`config.mk`:
```
export PLATFORM = asap7
export DESIGN_NAME = frame_scheduler
export DESIGN_NICKNAME = d
export VERILOG_FILES = /design/src/rtl/frame_scheduler_pkg.sv /design/src/rtl/frame_scheduler_timer.sv /design/src/rtl/frame_scheduler.sv
export SDC_FILE = /design/constraint.sdc
export NUM_CORES = 1
export LEC_CHECK = 0
export BUFFER_PORTS_ARGS = -buffer_cell BUFx2_ASAP7_75t_R
export CAP_MARGIN = 15
export CORE_MARGIN = 1.2
export CORE_UTILIZATION = 45
export CORNER = WC
export CTS_BUF_LIST = BUFx8_ASAP7_75t_R
export CTS_CLUSTER_SIZE = 25
export DETAILED_ROUTE_END_ITERATION = 7
export HOLD_SLACK_MARGIN = 15.0
export PLACE_DENSITY = 0.77
export SYNTH_ARGS = -nofsm -noshare
export SYNTH_HDL_FRONTEND = slang
export SYNTH_SLANG_ARGS = --single-unit
export TNS_END_PERCENT = 30
```
`constraint.sdc`:
```
# times in ps, capacitances in fF
create_clock -name in_clk -period 1230 [get_ports in_clk]
set_input_delay 0 -clock in_clk [delete_from_list [all_inputs] [get_ports in_clk]]
set_output_delay 0 -clock in_clk [all_outputs]
set_load 2 [all_outputs]
```
`src/rtl/frame_scheduler_pkg.sv`:
```
// Shared definitions for the frame scheduler: state encoding, default
// parameter values and the timer sizing helper.
package frame_scheduler_pkg;

    typedef enum logic [2:0] {
        ST_IDLE     = 3'd0,
        ST_CAPTURE  = 3'd1,
        ST_WAIT_CAP = 3'd2,
        ST_XFORM    = 3'd3,
        ST_WAIT_XF  = 3'd4,
        ST_HANDOFF  = 3'd5,
        ST_GAP      = 3'd6,
        ST_ERROR    = 3'd7
    } state_e;

    localparam int DEF_FRAME_CNT_W = 8;
    localparam int DEF_GAP_CYCLES  = 4;
    localparam int DEF_WDOG_CYCLES = 1024;

    // One timer serves both the inter-frame gap and the watchdog, so it must
    // hold the larger of the two reload values.
    function automatic int timer_width(input int gap_cycles, input int wdog_cycles);
        int max_v;
        max_v = (gap_cycles > wdog_cycles) ? gap_cycles : wdog_cycles;
        return (max_v > 0) ? $clog2(max_v + 1) : 1;
    endfunction

endpackage

```
`src/rtl/frame_scheduler_timer.sv`:
```
// Loadable down-counter with zero flag. Load wins over decrement; the
// counter saturates at zero.
module frame_scheduler_timer
    import frame_scheduler_pkg::*;
#(
    parameter int W = 4
) (
    input  logic         clk_i,
    input  logic         rst_ni,
    input  logic         load_i,
    input  logic [W-1:0] load_val_i,
    input  logic         dec_i,
    output logic         zero_o
);

    logic [W-1:0] cnt_q;
    logic [W-1:0] cnt_d;

    // Next count: reload, decrement toward zero, or hold.
    always_comb begin
        cnt_d = cnt_q;
        if (load_i) begin
            cnt_d = load_val_i;
        end else if (dec_i && (cnt_q != {W{1'b0}})) begin
            cnt_d = cnt_q - {{(W-1){1'b0}}, 1'b1};
        end else begin
            cnt_d = cnt_q;
        end
    end

    // Count register.
    always_ff @(posedge clk_i or negedge rst_ni) begin
        if (!rst_ni) begin
            cnt_q <= {W{1'b0}};
        end else begin
            cnt_q <= cnt_d;
        end
    end

    assign zero_o = (cnt_q == {W{1'b0}});

endmodule

```
`src/rtl/frame_scheduler.sv`:
```
// Frame sequencer: ISI capture -> accelerator transform -> processor handoff,
// single-shot or continuous. Optional watchdog on the two wait states is
// enabled by defining FRAME_SCHED_WDOG_EN; without it the wait states block
// indefinitely and out_error is tied low.
module frame_scheduler
    import frame_scheduler_pkg::*;
#(
    parameter int FRAME_CNT_W = DEF_FRAME_CNT_W,
    parameter int GAP_CYCLES  = DEF_GAP_CYCLES,
    parameter int WDOG_CYCLES = DEF_WDOG_CYCLES
) (
    input  logic                   in_clk,
    input  logic                   in_rst,
    input  logic                   in_start,
    input  logic                   in_continuous,
    input  logic                   in_stop,
    output logic                   out_ISI_start,
    input  logic                   in_ISI_finished,
    output logic                   out_accel_start,
    input  logic                   in_accel_done,
    output logic                   out_result_valid,
    input  logic                   in_proc_ack,
    output logic                   out_busy,
    output logic [FRAME_CNT_W-1:0] out_frame_count,
    output logic [2:0]             out_state,
    output logic                   out_error
);

    localparam int TMR_W = timer_width(GAP_CYCLES, WDOG_CYCLES);
    localparam logic [TMR_W-1:0] GAP_LOAD  = TMR_W'((GAP_CYCLES > 0) ? GAP_CYCLES - 1 : 0);
`ifdef FRAME_SCHED_WDOG_EN
    localparam logic [TMR_W-1:0] WDOG_LOAD = TMR_W'((WDOG_CYCLES > 0) ? WDOG_CYCLES - 1 : 0);
`endif

    state_e                 state_q, state_d;
    logic                   stop_pend_q, stop_pend_d;
    logic [FRAME_CNT_W-1:0] count_q, count_d;
    logic                   isi_start_q, isi_start_d;
    logic                   accel_start_q, accel_start_d;
    logic                   valid_q, valid_d;
    logic                   busy_q, busy_d;

    logic                   tmr_load_s;
    logic [TMR_W-1:0]       tmr_val_s;
    logic                   tmr_dec_s;
    logic                   tmr_zero_s;

    frame_scheduler_timer #(
        .W (TMR_W)
    ) u_timer (
        .clk_i      (in_clk),
        .rst_ni     (in_rst),
        .load_i     (tmr_load_s),
        .load_val_i (tmr_val_s),
        .dec_i      (tmr_dec_s),
        .zero_o     (tmr_zero_s)
    );

    // Next-state, frame counter, stop latch and timer control.
    always_comb begin
        state_d     = state_q;
        stop_pend_d = stop_pend_q;
        count_d     = count_q;
        tmr_load_s  = 1'b0;
        tmr_val_s   = GAP_LOAD;
        tmr_dec_s   = 1'b0;

        // A stop request mid-frame lets the frame complete, then parks in IDLE.
        if (in_stop && (state_q != ST_IDLE) && (state_q != ST_ERROR)) begin
            stop_pend_d = 1'b1;
        end else begin
            stop_pend_d = stop_pend_q;
        end

        case (state_q)
            ST_IDLE: begin
                if (in_start) begin
                    state_d = ST_CAPTURE;
                end else begin
                    state_d = ST_IDLE;
                end
            end
            ST_CAPTURE: begin
                // Done inputs are not looked at here so a level left high
                // from the previous frame cannot short-circuit the wait.
                state_d = ST_WAIT_CAP;
`ifdef FRAME_SCHED_WDOG_EN
                tmr_load_s = 1'b1;
                tmr_val_s  = WDOG_LOAD;
`endif
            end
            ST_WAIT_CAP: begin
                if (in_ISI_finished) begin
                    state_d = ST_XFORM;
                end else begin
`ifdef FRAME_SCHED_WDOG_EN
                    if (tmr_zero_s) begin
                        state_d = ST_ERROR;
                    end else begin
                        tmr_dec_s = 1'b1;
                    end
`else
                    state_d = ST_WAIT_CAP;
`endif
                end
            end
            ST_XFORM: begin
                state_d = ST_WAIT_XF;
`ifdef FRAME_SCHED_WDOG_EN
                tmr_load_s = 1'b1;
                tmr_val_s  = WDOG_LOAD;
`endif
            end
            ST_WAIT_XF: begin
                if (in_accel_done) begin
                    state_d = ST_HANDOFF;
                    count_d = count_q + {{(FRAME_CNT_W-1){1'b0}}, 1'b1};
                end else begin
`ifdef FRAME_SCHED_WDOG_EN
                    if (tmr_zero_s) begin
                        state_d = ST_ERROR;
                    end else begin
                        tmr_dec_s = 1'b1;
                    end
`else
                    state_d = ST_WAIT_XF;
`endif
                end
            end
            ST_HANDOFF: begin
                if (in_proc_ack) begin
                    // Loop only if no stop arrived earlier or in this cycle.
                    if (in_continuous && !stop_pend_q && !in_stop) begin
                        if (GAP_CYCLES > 0) begin
                            state_d    = ST_GAP;
                            tmr_load_s = 1'b1;
                            tmr_val_s  = GAP_LOAD;
                        end else begin
                            state_d = ST_CAPTURE;
                        end
                    end else begin
                        state_d = ST_IDLE;
                    end
                end else begin
                    state_d = ST_HANDOFF;
                end
            end
            ST_GAP: begin
                if (in_stop) begin
                    state_d = ST_IDLE;
                end else if (tmr_zero_s) begin
                    state_d = ST_CAPTURE;
                end else begin
                    tmr_dec_s = 1'b1;
                end
            end
            ST_ERROR: begin
`ifdef FRAME_SCHED_WDOG_EN
                if (in_stop) begin
                    state_d = ST_IDLE;
                end else begin
                    state_d = ST_ERROR;
                end
`else
                state_d = ST_IDLE;
`endif
            end
            default: begin
                state_d = ST_IDLE;
            end
        endcase

        if (state_d == ST_IDLE) begin
            stop_pend_d = 1'b0;
        end else begin
            stop_pend_d = stop_pend_d;
        end
    end

    // Output decode from the next state so every output is a flop.
    always_comb begin
        isi_start_d   = (state_d == ST_CAPTURE);
        accel_start_d = (state_d == ST_XFORM);
        valid_d       = (state_d == ST_HANDOFF);
        busy_d        = (state_d != ST_IDLE);
    end

    // State, counter and output registers.
    always_ff @(posedge in_clk or negedge in_rst) begin
        if (!in_rst) begin
            state_q       <= ST_IDLE;
            stop_pend_q   <= 1'b0;
            count_q       <= {FRAME_CNT_W{1'b0}};
            isi_start_q   <= 1'b0;
            accel_start_q <= 1'b0;
            valid_q       <= 1'b0;
            busy_q        <= 1'b0;
        end else begin
            state_q       <= state_d;
            stop_pend_q   <= stop_pend_d;
            count_q       <= count_d;
            isi_start_q   <= isi_start_d;
            accel_start_q <= accel_start_d;
            valid_q       <= valid_d;
            busy_q        <= busy_d;
        end
    end

`ifdef FRAME_SCHED_WDOG_EN
    logic error_q;
    logic error_d;

    // Error flag tracks residence in ERROR; leaving via stop clears it.
    always_comb begin
        error_d = (state_d == ST_ERROR);
    end

    // Error flag register.
    always_ff @(posedge in_clk or negedge in_rst) begin
        if (!in_rst) begin
            error_q <= 1'b0;
        end else begin
            error_q <= error_d;
        end
    end

    assign out_error = error_q;
`else
    assign out_error = 1'b0;
`endif

    assign out_ISI_start    = isi_start_q;
    assign out_accel_start  = accel_start_q;
    assign out_result_valid = valid_q;
    assign out_busy         = busy_q;
    assign out_frame_count  = count_q;
    assign out_state        = state_q;

endmodule

```
==> metrics.csv <==
metric;value;unit
cts_htree_levels;1;
peakVddDrop;0.692;mV
hpwlAfterDp;259;µm
dr.first_iter.drc_count;22;
hp-start;in_accel_done;
syn_avg_cell_area;0.152;µm²
fin_crit_sh;37.9;%
die_height;9.27;µm
synth-xor-area-share;9.21;%
core.rowCount;24;
fmax;2150;MHz
seq_area_frac_synth;48.2;%
netlist_area;21.2;µm²
end_kind;flip-flop;
first_global_vias;1386;
p_leak;242;nW
yosys.area.top_type;DFFASRHQNx1;
firstDrtPassIters;2;
r2r_slack;764;ps
grt.total_usage;5.17;%
wl;348;µm
rsz0062_at_grt;false;
clock_latency;65;ps
layout_commonest_cell;BUFx2;
worstPathRequired;1266;ps
io_buffers;22;
tritoncts;done;
timing.hold.ws;19.9;ps
whs_endpoint;out_result_valid;
power.share.clock;14.5;%
power-per-cell-area;3300;nW/µm²
finalSetupTns;0;ps
synth_area_leaders;DFFASRHQNx1, XNOR2x2, AND3x1;
core_area;44.1;µm²
vias;1425;
synthCells;140;
grt_pass1_wl;594;µm
dieArea;85.9;µm²
slew_viol_final;0;
hold_class;in -> reg;
min_period;466;ps
synth_compound_area_share;9.83;%
clockRootBuffer;BUFx8;
reg2reg_depth;5;
insertedDiodeCount;0;
clockBufferDepth;2;
tightest_slew;185;ps
p_seq_share;44.9;%
slew_headroom;42.3;%
regToRegStartpoint;out_state[0];
nNetsFinal;207;
die_w;9.27;µm
start_util;48.1;%
cts_made_buffers;3;
final_cell_mix;BUFx2, DFFASRHQNx1, TIEHIx1, INVx1, AND3x1;
synthAdderAreaFrac;0;%
arrival;502;ps
path_class;reg -> reg;
yosys_warnings;1;
start_kind;flip-flop;
worstHoldPathCells;4;
via_per_inst;5.79;
status;finished clean;
skew;3.46;ps
yosysTopAreaCellShare;48.2;%
sw_frac_of_total;34.6;%
area_growth;23.6;%
regArea;10.2;µm²
maxCapViolCount;0;
multi_input_comb_area;9.46;µm²
pwr-share-comb;40.6;%
grt_max_degree;28;
internal_power;0.0564;mW
regToRegEndpoint;out_frame_count[7];
fillCellCount;223;
grt_overflow;0;
drcViolationCount;0;
yosysUniqueCellTypes;27;
yosys.area_share.simple;25.6;%
switchingPower;0.0299;mW
synth_seq_cells;27;
drtAntennaViolNets;0;
crit_path_max_fanout;11;
clkSinkCount;27;
final-hold-violation-count;0;
synth_comb_area_leader;simple AND/OR/NAND/NOR gates;
io_pins;24;
path_clk_slew;26;ps
drive_gt1_share;35.9;%
wl_per_cell;1.41;µm
finalSetupViolCount;0;
finalWeightedCongestion;0.505;
-- metal layers --
layer	global-route usage, %	vias to the layer above	wire length, µm
M4	1.27	20	18
M1	-	547	-
M6	0	0	0
M2	11.0	788	132
M7	0	-	0
M5	2.05	0	17
M3	10.8	70	179
-- power groups by stage --
| stage | clock (mW) | combinational (mW) | sequential, mW |
|---|---|---|---|
| final | 0.0125 | 0.0351 | 0.0389 |
| after global routing | 0.0133 | 0.0371 | 0.0396 |
| after detailed placement | 0 | 0.0342 | 0.0393 |
| after global placement | 0 | 0.0339 | 0.0388 |
| after CTS | 0.0128 | 0.0352 | 0.0388 |
| after floorplan | 0 | 0.0328 | 0.0358 |
-- logic make-up after synthesis --
kind of cell	count (synthesis)
AND/OR/NAND/NOR	58
flip-flops	27
buffers and inverters	25
AO/OA/AOI/OAI	16
XOR/XNOR	12
other	2
-- area by class of cell --
type	instances	area share (%)
clock inverters	1	0.167
inverters	19	3.23
well taps	48	5.34
repair buffers	34	9.45
clock buffers	3	2.00
multi-input cells	86	36.1
flip-flops and latches	27	39.0
tie cells	28	4.67
-- how the worst max path moves through the flow --
stage,startpoint,endpoint,cells past startpoint
6_report,out_state[0],out_frame_count[7],5
5_1_grt,out_state[0],out_frame_count[7],5
4_1_cts,out_state[0],out_frame_count[7],5
3_5_place_dp,out_state[0],out_frame_count[7],5
3_3_place_gp,out_state[0],out_frame_count[7],5
2_1_floorplan,out_state[0],out_frame_count[7],6
-- flip-flops by register name (all words and copies together) (netlist names) --
name	count
u_timer.cnt_q	11
out_frame_count	8
out_ISI_start	1
out_busy	1
out_result_valid	1
out_state	3
stop_pend_q	1
out_accel_start	1
-- synth_stat cells (all sizes together) --
library cell,instances
OR4,6
OAI21,2
AND3,9
OA21,3
AND4,6
BUF,6
OR2,8
AND2,8
NAND2,5
XNOR2,10
OA211,2
TIELO,1
INV,19
XOR2,2
AND5,1
DFFASRHQN,27
OA22,2
AO221,1
NOR2,6
AO21,2
OR3,7
AOI211,4
TIEHI,1
NAND3,2
-- critical path, cell delays in order (launching register included) --
cell and delay, ps:
DFFASRHQNx1 141, NAND2x1 41, OR4x1 82, OR4x1 82
OR4x1 71, XNOR2x1 20
-- timing repair --
action / CTS / global route
setup endpoints to repair: 0 / 0
endpoints found under the hold margin: 33 / 0
setup buffers: 0 / 0
gates resized for setup: 0 / 0
hold buffers: 12 / 0
-- stage by stage --
| step | power [mW] | util, % | setup slack, ps | instances | area [µm²] |
|---|---|---|---|---|---|
| global route | 0.0900 | 59.5 | 748 | 246 | 26.2 |
| finish | 0.0865 | 59.5 | 764 | 246 | 26.2 |
| CTS | 0.0867 | 59.5 | 765 | 246 | 26.2 |
| floorplan | 0.0685 | - | 808 | 166 | 22.4 |
| detailed placement | 0.0735 | 56.2 | 765 | 230 | 24.8 |
| global placement | 0.0728 | 56.2 | 773 | 230 | 24.8 |
Note: power is estimated with default switching activity, not from simulation.
